### src/rtl/signal_debouncer.sv
// signal_debouncer: input conditioning for a raw asynchronous line.
// A 2-flop synchroniser feeds a counter-qualified FSM. The block outputs a
// clean level (optionally inverted), one-cycle rising/falling edge pulses and
// a busy flag. Every output comes from a flop.
//
//   state       | meaning
//   ------------+-----------------------------------------------------------
//   STABLE_LOW  | accepted level 0, waiting for a synchronised 1
//   QUAL_HIGH   | accepted level 0, counting consecutive 1 samples
//   STABLE_HIGH | accepted level 1, waiting for a synchronised 0
//   QUAL_LOW    | accepted level 1, counting consecutive 0 samples
module signal_debouncer #(
    parameter int DEBOUNCE_CYCLES = 16,
    parameter int COUNTER_WIDTH   = 8,
    parameter int INVERT_OUTPUT   = 0
) (
    input  logic clockSignal,
    input  logic resetSignalN,
    input  logic inputSignalOne,
    input  logic enableSignal,
    output logic outputSignal,
    output logic risingPulse,
    output logic fallingPulse,
    output logic busySignal
);

    typedef enum logic [1:0] {
        STABLE_LOW  = 2'd0,
        QUAL_HIGH   = 2'd1,
        STABLE_HIGH = 2'd2,
        QUAL_LOW    = 2'd3
    } state_t;

    // The qualifying sample that makes the count reach DEBOUNCE_CYCLES is
    // taken while the counter shows DEBOUNCE_CYCLES-1, so the counter never
    // goes beyond that value.
    localparam logic [COUNTER_WIDTH-1:0] CNT_LAST = COUNTER_WIDTH'(DEBOUNCE_CYCLES - 1);
    localparam logic [COUNTER_WIDTH-1:0] CNT_ONE  = COUNTER_WIDTH'(1);
    localparam logic                     INV_BIT  = (INVERT_OUTPUT != 0);

    logic                     sync1_q, sync2_q;
    state_t                   state_q, state_d;
    logic [COUNTER_WIDTH-1:0] cnt_q, cnt_d;
    logic                     level_q, level_d;
    logic                     rise_q, rise_d;
    logic                     fall_q, fall_d;
    logic                     busy_q, busy_d;

    // Two-flop synchroniser. It keeps running while qualification is disabled.
    always_ff @(posedge clockSignal or negedge resetSignalN) begin
        if (!resetSignalN) begin
            sync1_q <= 1'b0;
            sync2_q <= 1'b0;
        end else begin
            sync1_q <= inputSignalOne;
            sync2_q <= sync1_q;
        end
    end

    // State register, qualification counter and registered outputs.
    always_ff @(posedge clockSignal or negedge resetSignalN) begin
        if (!resetSignalN) begin
            state_q <= STABLE_LOW;
            cnt_q   <= '0;
            level_q <= 1'b0;
            rise_q  <= 1'b0;
            fall_q  <= 1'b0;
            busy_q  <= 1'b0;
        end else begin
            state_q <= state_d;
            cnt_q   <= cnt_d;
            level_q <= level_d;
            rise_q  <= rise_d;
            fall_q  <= fall_d;
            busy_q  <= busy_d;
        end
    end

    // Next-state and counter logic. A disabled or broken qualification
    // falls back to the stable state it started from.
    always_comb begin
        state_d = state_q;
        cnt_d   = '0;
        case (state_q)
            STABLE_LOW: begin
                if (enableSignal && sync2_q) begin
                    state_d = QUAL_HIGH;
                    cnt_d   = CNT_ONE;
                end
            end
            QUAL_HIGH: begin
                if (!enableSignal || !sync2_q) begin
                    state_d = STABLE_LOW;
                end else if (cnt_q == CNT_LAST) begin
                    state_d = STABLE_HIGH;
                end else begin
                    cnt_d = cnt_q + CNT_ONE;
                end
            end
            STABLE_HIGH: begin
                if (enableSignal && !sync2_q) begin
                    state_d = QUAL_LOW;
                    cnt_d   = CNT_ONE;
                end
            end
            QUAL_LOW: begin
                if (!enableSignal || sync2_q) begin
                    state_d = STABLE_HIGH;
                end else if (cnt_q == CNT_LAST) begin
                    state_d = STABLE_LOW;
                end else begin
                    cnt_d = cnt_q + CNT_ONE;
                end
            end
            default: begin
                state_d = STABLE_LOW;
            end
        endcase
    end

    // Output decode. It is computed from the next state so that the
    // registered outputs change on the same edge as the state.
    always_comb begin
        rise_d  = (state_q == QUAL_HIGH) && (state_d == STABLE_HIGH);
        fall_d  = (state_q == QUAL_LOW)  && (state_d == STABLE_LOW);
        busy_d  = (state_d == QUAL_HIGH) || (state_d == QUAL_LOW);
        level_d = (state_d == STABLE_HIGH) || (state_d == QUAL_LOW);
    end

    assign outputSignal = level_q ^ INV_BIT;
    assign risingPulse  = rise_q;
    assign fallingPulse = fall_q;
    assign busySignal   = busy_q;

endmodule

### config.mk
export PLATFORM = asap7
export DESIGN_NAME = signal_debouncer
export DESIGN_NICKNAME = d
export VERILOG_FILES = /design/src/rtl/signal_debouncer.sv
export SDC_FILE = /design/constraint.sdc
export NUM_CORES = 1
export LEC_CHECK = 0
export ABC_AREA = 1
export BUFFER_PORTS_ARGS = -buffer_cell BUFx4_ASAP7_75t_R
export CAP_MARGIN = 0
export CELL_PAD_IN_SITES_DETAIL_PLACEMENT = 1
export CELL_PAD_IN_SITES_GLOBAL_PLACEMENT = 2
export CORE_ASPECT_RATIO = 1.4
export CORE_MARGIN = 2
export CORE_UTILIZATION = 39
export CORNER = BC
export CTS_CLUSTER_DIAMETER = 40
export DETAILED_ROUTE_END_ITERATION = 6
export GPL_TIMING_DRIVEN = 0
export PLACE_DENSITY_LB_ADDON = 0.1
export SYNTH_ARGS = -nofsm -noshare
export SYNTH_HDL_FRONTEND = slang
export SYNTH_SLANG_ARGS = --single-unit
### constraint.sdc
# times in ps, capacitances in fF
create_clock -name clockSignal -period 350 [get_ports clockSignal]
set_clock_uncertainty 20 [all_clocks]
set_input_delay 52.5 -clock clockSignal [delete_from_list [all_inputs] [get_ports clockSignal]]
set_output_delay 52.5 -clock clockSignal [all_outputs]
set_load 5 [all_outputs]
==> metrics.cfg, run 1 <==
[synthesis]
ys_async_sr_fraction=1.00
synth_seq_cells=14
yosysSeqAreaShare=0.447
syn_inst=76
synth.avg_cell_area_sq_um=0.156
synth_area_sq_um=11.9
synth_top_area_frac=0.447
synth_common_cells=DFFASRHQNx1 (14), INVx1 (10), NAND2x1 (6), NAND2x2 (6)
synth_area_leaders=DFFASRHQNx1 (45%), NAND2x2 (7.4%), NOR2x2 (6.1%)
ys.flop_type=DFFASRHQNx1
yosys_warnings=1
synth_top_cell_by_area=DFFASRHQNx1
synth_most_common_cell=DFFASRHQNx1
yosys.cell_types.count=24

[final_layout]
nFillCells=196
drive_gt1_frac=0.366
multi_input_area_sq_um=5.74
nNetsFinal=106
syn_to_final_growth_pct=26.0
diodes=0
seqCellArea_sq_um=5.31

[worst_setup_path]
critPathBufInv=3
path_cells=BUFx3 -> INVx3 -> BUFx4
worstPathRequired_ps=278
crit_path_start_kind=flip-flop
startpoint=state_q[0]
reg2regPathDepth=6
cp-end-kind=primary output
timing.rr.end=cnt_q[6]
worstReg2RegStart=cnt_q[0]
cp_num_cells=3
critical_path.top_delay_family=buffers and inverters
cpPeakStageDelay_ps=41
arrival_ps=132
critical_path_class=reg2out
critPathSlowestCell=DFFASRHQNx1
r2r_setup_slack_ps=157
critPathMaxFanout=5

[global_routing]
grt_pass1_wl_microns=329
grt_pass1_vias=739
grt_use_total=0.0283
overflow=0
grt_max_degree=15

[detailed_routing]
routed_wl_microns=196
drt_iter0_drc=14
first_pass_iters=3
viasPerCell=4.73
wl_per_cell_microns=1.33
drc=0
postRouteAntennaNets=0
vias=695

[run]
drv_cap=0

[power]
ir_worst_vdd_uv=2360
power.leakage_uw=0.00683
total_power_uw=93.3
power_density_mw_per_mm2=6230

[clock_tree]
clk_pin_slew_ps=20
cts_resized=0
cts_root_buf=BUFx2
cts-htree-levels=1
clk_path_buf_depth=2
hold_buffers=1
cts_made_buffers=3
cts_tree=done
cts_setup_buffers=0
clkLatencyLatePin_ps=32
clkSinkCount=14

[sta]
tightestPinTransition_ps=51.0
max_freq_mhz=4900
setup-tns-final_ps=0
final.min_clock_period_ps=204
rsz0062_at_grt=false
report.final.slew_viol_count=0
finalCritPeriodShare=0.583
setup_viol=0
slew_headroom=0.841
finalHoldViolCount=0

[floorplanning]
die_h_microns=10.5
ioPinCount=8
initial_utilization=0.417
core.rowCount=23
die_x_microns=8.67
core_area_sq_um=28.5
die_area_sq_um=91.3

[placement]
hpwl_microns=161
gp_congestion=0.493
portBuffers=7

[status]
outcome=complete, no violations

[hold_path]
holdCritStartpoint=inputSignalOne
hold_depth=1
worst_hold_path_type=in2reg
hold_end=sync1_q

logic make-up (layout without fill, tap and decap cells):
kind of cell	count (synthesis)	in the layout	synth area share
simple gates	36	36	0.364
buf+inv	14	26	0.0663
xor+xnor	2	2	0.0270
flops	14	14	0.447
other cells	1	14	0.00368
compound gates	9	9	0.0920
cell usage in the layout (no fill, tap or decap):
master       synthesis  final
NOR2x1               5      5
INVx4                1      1
NAND3x2              1      1
BUFx8                0      1
NAND2x2              6      6
NOR2x2               5      5
BUFx2                0      4
AOI21x1              2      2
INVx1               10     10
XNOR2x2              2      2
AND2x2               4      4
NAND3x1              1      1
AND3x1               2      2
AND4x1               2      2
TIEHIx1              1     14
BUFx3                1      1
NOR3x1               3      3
OAI22x1              1      1
DFFASRHQNx1         14     14
NAND2x1              6      6
AND3x2               1      1
INVx3                1      1
INVx5                1      1
OAI21x1              4      4
OA22x2               1      1
BUFx4                0      7
OA21x2               1      1
layer usage:
layer  wire (microns)  global-route usage  vias to the layer above
M1                  -                   -                      270
M2                 69              0.0488                      399
M3                109              0.0620                       19
M4                 13              0.0154                        7
M5                  4              0.0107                        0
M6                  0                   0                        0
M7                  0                   0                        -
state kept, by name, indices dropped and copies added (netlist names):
| signal | cells |
|---|---|
| fallingPulse | 1 |
| risingPulse | 1 |
| state_q | 1 |
| outputSignal | 1 |
| cnt_q | 8 |
| sync2_q | 1 |
| sync1_q | 1 |
layout make-up:
type	instances	share of cell area
clock buffers	4	0.0263
well taps	46	0.0896
flip-flops and latches	14	0.354
plain buffers	1	0.00584
multi-input cells	47	0.384
repair buffers	8	0.0526
inverters	13	0.0467
tie cells	14	0.0409
worst max-delay path by stage:
stage,to,slack [ps]
6_report,busySignal,146
5_1_grt,busySignal,142
4_1_cts,busySignal,146
3_5_place_dp,cnt_q[6],161
3_3_place_gp,cnt_q[6],163
2_1_floorplan,cnt_q[6],168
metrics by stage:
| stage | setup slack [ps] | cell area [sq um] | hold WS, ps | std cells | utilization |
|---|---|---|---|---|---|
| after detailed placement | 161 | 14.5 | 11.5 | 142 | 0.509 |
| final | 146 | 15.0 | 1.83 | 147 | 0.525 |
| after global placement | 163 | 14.5 | 12.0 | 142 | 0.509 |
| after global routing | 142 | 15.0 | 0.829 | 147 | 0.525 |
| after CTS | 146 | 15.0 | 1.81 | 147 | 0.525 |
| after floorplan | 168 | 12.5 | 10.8 | 89 | - |
power by group:
part           switching [uW]  total (uW)  internal, uW
Clock                    20.8        45.1          24.4
Combinational            7.29        10.7          3.41
Sequential              0.741        37.4          36.7
Total                    28.8        93.3          64.5
Power figures use the tool's default switching activity.
==> run 2, diff against run 1 <==
Settings changed: CORE_UTILIZATION 39 to 36.
Clock period 350 ps to 170 ps, I/O delays scaled along.
==> metrics.cfg, run 2 (synthesis results as in run 1) <==
[detailed_routing]
drc=0
vias=743
postRouteAntennaNets=0
first_pass_iters=2
routed_wl_microns=197
viasPerCell=4.45
wl_per_cell_microns=1.18
drt_iter0_drc=21

[sta]
rsz0062_at_grt=true
slew_headroom=0.856
setup-tns-final_ps=-42.3
final.min_clock_period_ps=178
finalHoldViolCount=0
tightestPinTransition_ps=46.1
report.final.slew_viol_count=0
setup_viol=8
finalCritPeriodShare=1.05
timing.final.ws_setup_ps=-7.66
max_freq_mhz=5630

[placement]
hpwl_microns=149
portBuffers=7
pre_cts_ws_ps=-18.1
gp_congestion=0.509

[status]
violations=negative setup slack
outcome=finished, violations left

[final_layout]
largest_register_ffs=8
drive_gt1_frac=0.471
nNetsFinal=124
regMostFlops=cnt_q
syn_to_final_growth_pct=41.7
utilization=0.547
diodes=0
layout_common_cells=DFFASRHQNx1 (14), TIEHIx1 (14), BUFx3 (13)

[worst_setup_path]
critPathMaxFanout=4
r2r_setup_slack_ps=-8
critical_path_class=reg2reg
path_cells=NOR2x2 -> NAND2x2 -> NOR2x2 -> NAND2x2 -> XNOR2x2 -> NOR2x2
cpPeakStageDelay_ps=51
arrival_ps=176
critPathSlowestCell=DFFASRHQNx1
critPathMostFrequentCell=NOR2x2
crit_path_start_kind=flip-flop
cp-end-kind=flip-flop
worstPathRequired_ps=169

[global_routing]
grt_max_degree=15
grt_pass1_wl_microns=341
overflow=0
grt_pass1_vias=787
grt_use_total=0.0284

[floorplanning]
core_area_sq_um=30.8
ioPinCount=8
die_area_sq_um=95.6
die_h_microns=10.8
die_x_microns=8.86
initial_utilization=0.386
core.rowCount=24

[power]
pwr-share-seq=0.394
ir_worst_vdd_uv=4050
power_density_mw_per_mm2=11600
p_int_uw=136
combinationalPowerShare=0.135
p_clk_frac=0.471
swShare=0.303
power.leakage_uw=0.00951
p_sw_uw=59.2

[clock_tree]
cts_made_buffers=3
clkLatencyLatePin_ps=31
cts-htree-levels=1
clk_pin_slew_ps=20
cts_root_buf=BUFx2
cts_tree=done
clk_path_buf_depth=2
clkSinkCount=14

[hold_path]
worst_hold_path_type=in2reg

[run]
drv_cap=0

run 2: final timing paths:
kind | endpoint | startpoint | cells after the start
worst max-delay path | cnt_q[6] | cnt_q[1] | 6
worst min-delay path | outputSignal | enableSignal | 4
worst max register to register | cnt_q[6] | cnt_q[1] | 6
worst min register to register | sync2_q | sync1_q | 1
max in group asynchronous | cnt_q[1] | resetSignalN | 3
min in group asynchronous | cnt_q[4] | resetSignalN | 3
run 2: layout make-up:
cell class / instances / area, sq um
Buffer: 1 / 0.0875
Clock buffer: 4 / 0.394
Fill cell: 222 / 14.0
Inverter: 13 / 0.700
Multi-Input combinational cell: 47 / 5.90
Sequential cell: 14 / 5.31
Tap cell: 48 / 1.40
Tie cell: 14 / 0.612
Timing Repair Buffer: 26 / 2.43
run 2: metrics by stage:
step / total power (uW) / hold slack [ps] / cell area, sq um / std cells
after floorplan: 93.2 / -11.4 / 12.6 / 89
after global placement: 101 / 11.4 / 14.7 / 144
after detailed placement: 101 / 11.8 / 14.7 / 144
after CTS: 196 / 0.960 / 16.8 / 167
after global routing: 202 / 0.859 / 16.8 / 167
final: 195 / 0.772 / 16.8 / 167
run 2: metal layers:
layer	GRT usage	vias up	wire [microns]
M7	0	-	0
M4	0.00984	5	8
M5	0.0136	0	5
M2	0.0506	415	70
M1	-	306	-
M6	0	0	0
M3	0.0627	17	112
run 2: worst max-delay path: cells and delay by family, from the launching register on:
kind                      cells  cell delay (ps)
DFF                           1               51
and+or+nand+nor               5               64
xor gates and xnor gates      1               29
run 2: power groups by stage:
| stage | clock (uW) | combinational (uW) | sequential [uW] |
|---|---|---|---|
| detailed placement | 0 | 21.4 | 79.4 |
| CTS | 92.5 | 26.2 | 76.9 |
| global placement | 0 | 21.3 | 79.4 |
| global route | 97.8 | 27.7 | 76.9 |
| floorplan | 0 | 13.9 | 79.3 |
| finish | 91.9 | 26.4 | 76.9 |
run 2: timing repair:
item                       4_1_cts  5_1_grt
hold endpoints to repair        15        0
pin swaps                       15        5
setup endpoints to repair       11       11
hold buffers                     5        0
resized for setup                1        1
setup buffers                   14        0
==> run 3, diff against run 2 <==
Settings changed: ABC_AREA 1 to default, CORE_UTILIZATION 36 to 35.
==> metrics.cfg, run 3 <==
[worst_setup_path]
r2r_setup_slack_ps=-11
worstPathRequired_ps=169
critical_path_class=reg2reg
worstReg2RegStart=cnt_q[0]
crit_path_start_kind=flip-flop
arrival_ps=180
critPathMaxFanout=2
reg2regPathDepth=4
timing.rr.end=cnt_q[7]
cp-end-kind=flip-flop

[synthesis]
synth_top_area_frac=0.586
synth_top_cell_by_area=DFFASRHQNx1
synth_comb_area_leader=simple AND/OR/NAND/NOR gates
synth_seq_cells=14
ys_async_sr_fraction=1.00
synthSimpleGateAreaFrac=0.219
synth_common_cells=DFFASRHQNx1 (14), AND3x1 (7), INVx1 (7)
synth_area_sq_um=9.05
syn_inst=53
yosysSeqAreaShare=0.586
yosys_warnings=1
synth_area_leaders=DFFASRHQNx1 (59%), XOR2x2 (7.1%), AND3x1 (6.8%)
synth_compound_area_frac=0.0853
synth_most_common_cell=DFFASRHQNx1
ys.flop_type=DFFASRHQNx1
synthAdderAreaFrac=0
synth.avg_cell_area_sq_um=0.171
yosys.cell_types.count=18
synth_xor_area_frac=0.0709

[hold_path]
hold_depth=3
worst_hold_path_type=in2reg
hold_end=cnt_q[0]
holdCritStartpoint=enableSignal

[global_routing]
grt_max_degree=15
grt_use_total=0.0274
overflow=0
grt_pass1_wl_microns=281
grt_pass1_vias=637

[detailed_routing]
first_pass_iters=2
drt_iter0_drc=7
routed_wl_microns=171
postRouteAntennaNets=0
drc=0
wl_per_cell_microns=1.23
vias=627
viasPerCell=4.51

[power]
ir_worst_vdd_uv=4140
power_density_mw_per_mm2=13800
power.leakage_uw=0.00727
combinationalPowerShare=0.112
p_clk_frac=0.482
swShare=0.283
pwr-share-seq=0.406
p_int_uw=136
p_sw_uw=53.5

[clock_tree]
clkSinkCount=14
cts_root_buf=BUFx2
clkLatencyLatePin_ps=31
clk_pin_slew_ps=19
clk_path_buf_depth=2
cts-htree-levels=1
cts_made_buffers=3
cts_tree=done

[floorplanning]
die_h_microns=10.0
initial_utilization=0.379
ioPinCount=8
core.rowCount=21
core_area_sq_um=23.9
die_area_sq_um=83.1
die_x_microns=8.30

[final_layout]
drive_gt1_frac=0.464
design_area_sq_um=13.7
utilization=0.572
nNetsFinal=102
nFillCells=180
layout_common_cells=BUFx3 (15), DFFASRHQNx1 (14), TIEHIx1 (14)
syn_to_final_growth_pct=50.9
regMostFlops=cnt_q
final_cell_count_no_fill=139
largest_register_ffs=8
mostFrequentLayoutCell=BUFx3
diodes=0

[run]
drv_cap=0

[placement]
dpl_cell_area_sq_um=11.6
numPlacedInstances=115
portBuffers=7
pre_cts_ws_ps=-39.0
gp_congestion=0.492
hpwl_microns=110

[sta]
max_freq_mhz=5540
final.min_clock_period_ps=181
finalHoldViolCount=0
report.final.slew_viol_count=0
setup_viol=4
hold-worst-slack_ps=3.06
finalCritPeriodShare=1.06
slew_headroom=0.857
rsz0062_at_grt=true
tightestPinTransition_ps=45.9
timing.final.ws_setup_ps=-10.6

[status]
violations=negative setup slack
outcome=finished, violations left

-- run 3: through the flow --
step | power (uW) | TNS [ps]
after floorplan | 88.7 | -53.0
after global placement | 95.2 | -82.5
after detailed placement | 95.3 | -85.6
after CTS | 189 | -24.4
after global routing | 194 | -30.1
final | 189 | -23.7
-- run 3: power by group through the flow --
| stage | registers, uW | logic, uW | clock network, uW |
|---|---|---|---|
| after floorplan | 80.1 | 8.62 | 0 |
| after global placement | 80.4 | 14.8 | 0 |
| after detailed placement | 80.4 | 14.9 | 0 |
| after CTS | 76.9 | 20.3 | 91.4 |
| after global routing | 76.9 | 22.2 | 95.3 |
| final | 76.8 | 21.2 | 91.1 |
-- run 3: critical path, stage by stage (launching register included) --
cell and delay, ps:
DFFASRHQNx1 46, OR4x2 35, OR4x1 27, XOR2x2 26, AND2x4 13
-- run 3: routing by layer --
metal | wire (microns) | up-vias | global-route usage | share of wire
M3 | 87 | 11 | 0.0557 | 0.51
M5 | 7 | 0 | 0.0173 | 0.041
M6 | 0 | 0 | 0 | 0
M4 | 8 | 7 | 0.0119 | 0.047
M2 | 67 | 359 | 0.0493 | 0.39
M1 | - | 250 | - | -
M7 | 0 | - | 0 | 0
-- run 3: area by class of cell --
type                       instances  area (sq um)  share of cell area
tie                               14         0.612              0.0448
multi-input combinational         31          3.41               0.250
tap                               42          1.22              0.0896
clock buffer                       4         0.394              0.0288
inverter                           7         0.321              0.0235
timing repair buffer              27          2.39               0.175
sequential                        14          5.31               0.388
-- run 3: logic make-up after synthesis --
kind of cell | Yosys count
buf+inv | 7
simple gates | 21
other cells | 1
flops | 14
compound gates | 6
xor+xnor | 4
-- run 3: how the worst max path moves through the flow --
stage	to	start	cells after the start	slack [ps]
4_1_cts	cnt_q[7]	cnt_q[0]	4	-11
5_1_grt	cnt_q[7]	cnt_q[0]	4	-12
3_3_place_gp	cnt_q[7]	cnt_q[0]	4	-38
3_5_place_dp	cnt_q[7]	cnt_q[0]	4	-39
6_report	cnt_q[7]	cnt_q[0]	4	-11
2_1_floorplan	cnt_q[7]	cnt_q[0]	4	-30
-- run 3: timing repair --
item | in CTS | in global routing
hold buffers | 5 | 0
pin swaps | 2 | 0
endpoints found under the setup margin | 9 | 9
setup buffers | 12 | 3
gates resized for setup | 0 | 2
endpoints found under the hold margin | 15 | 0
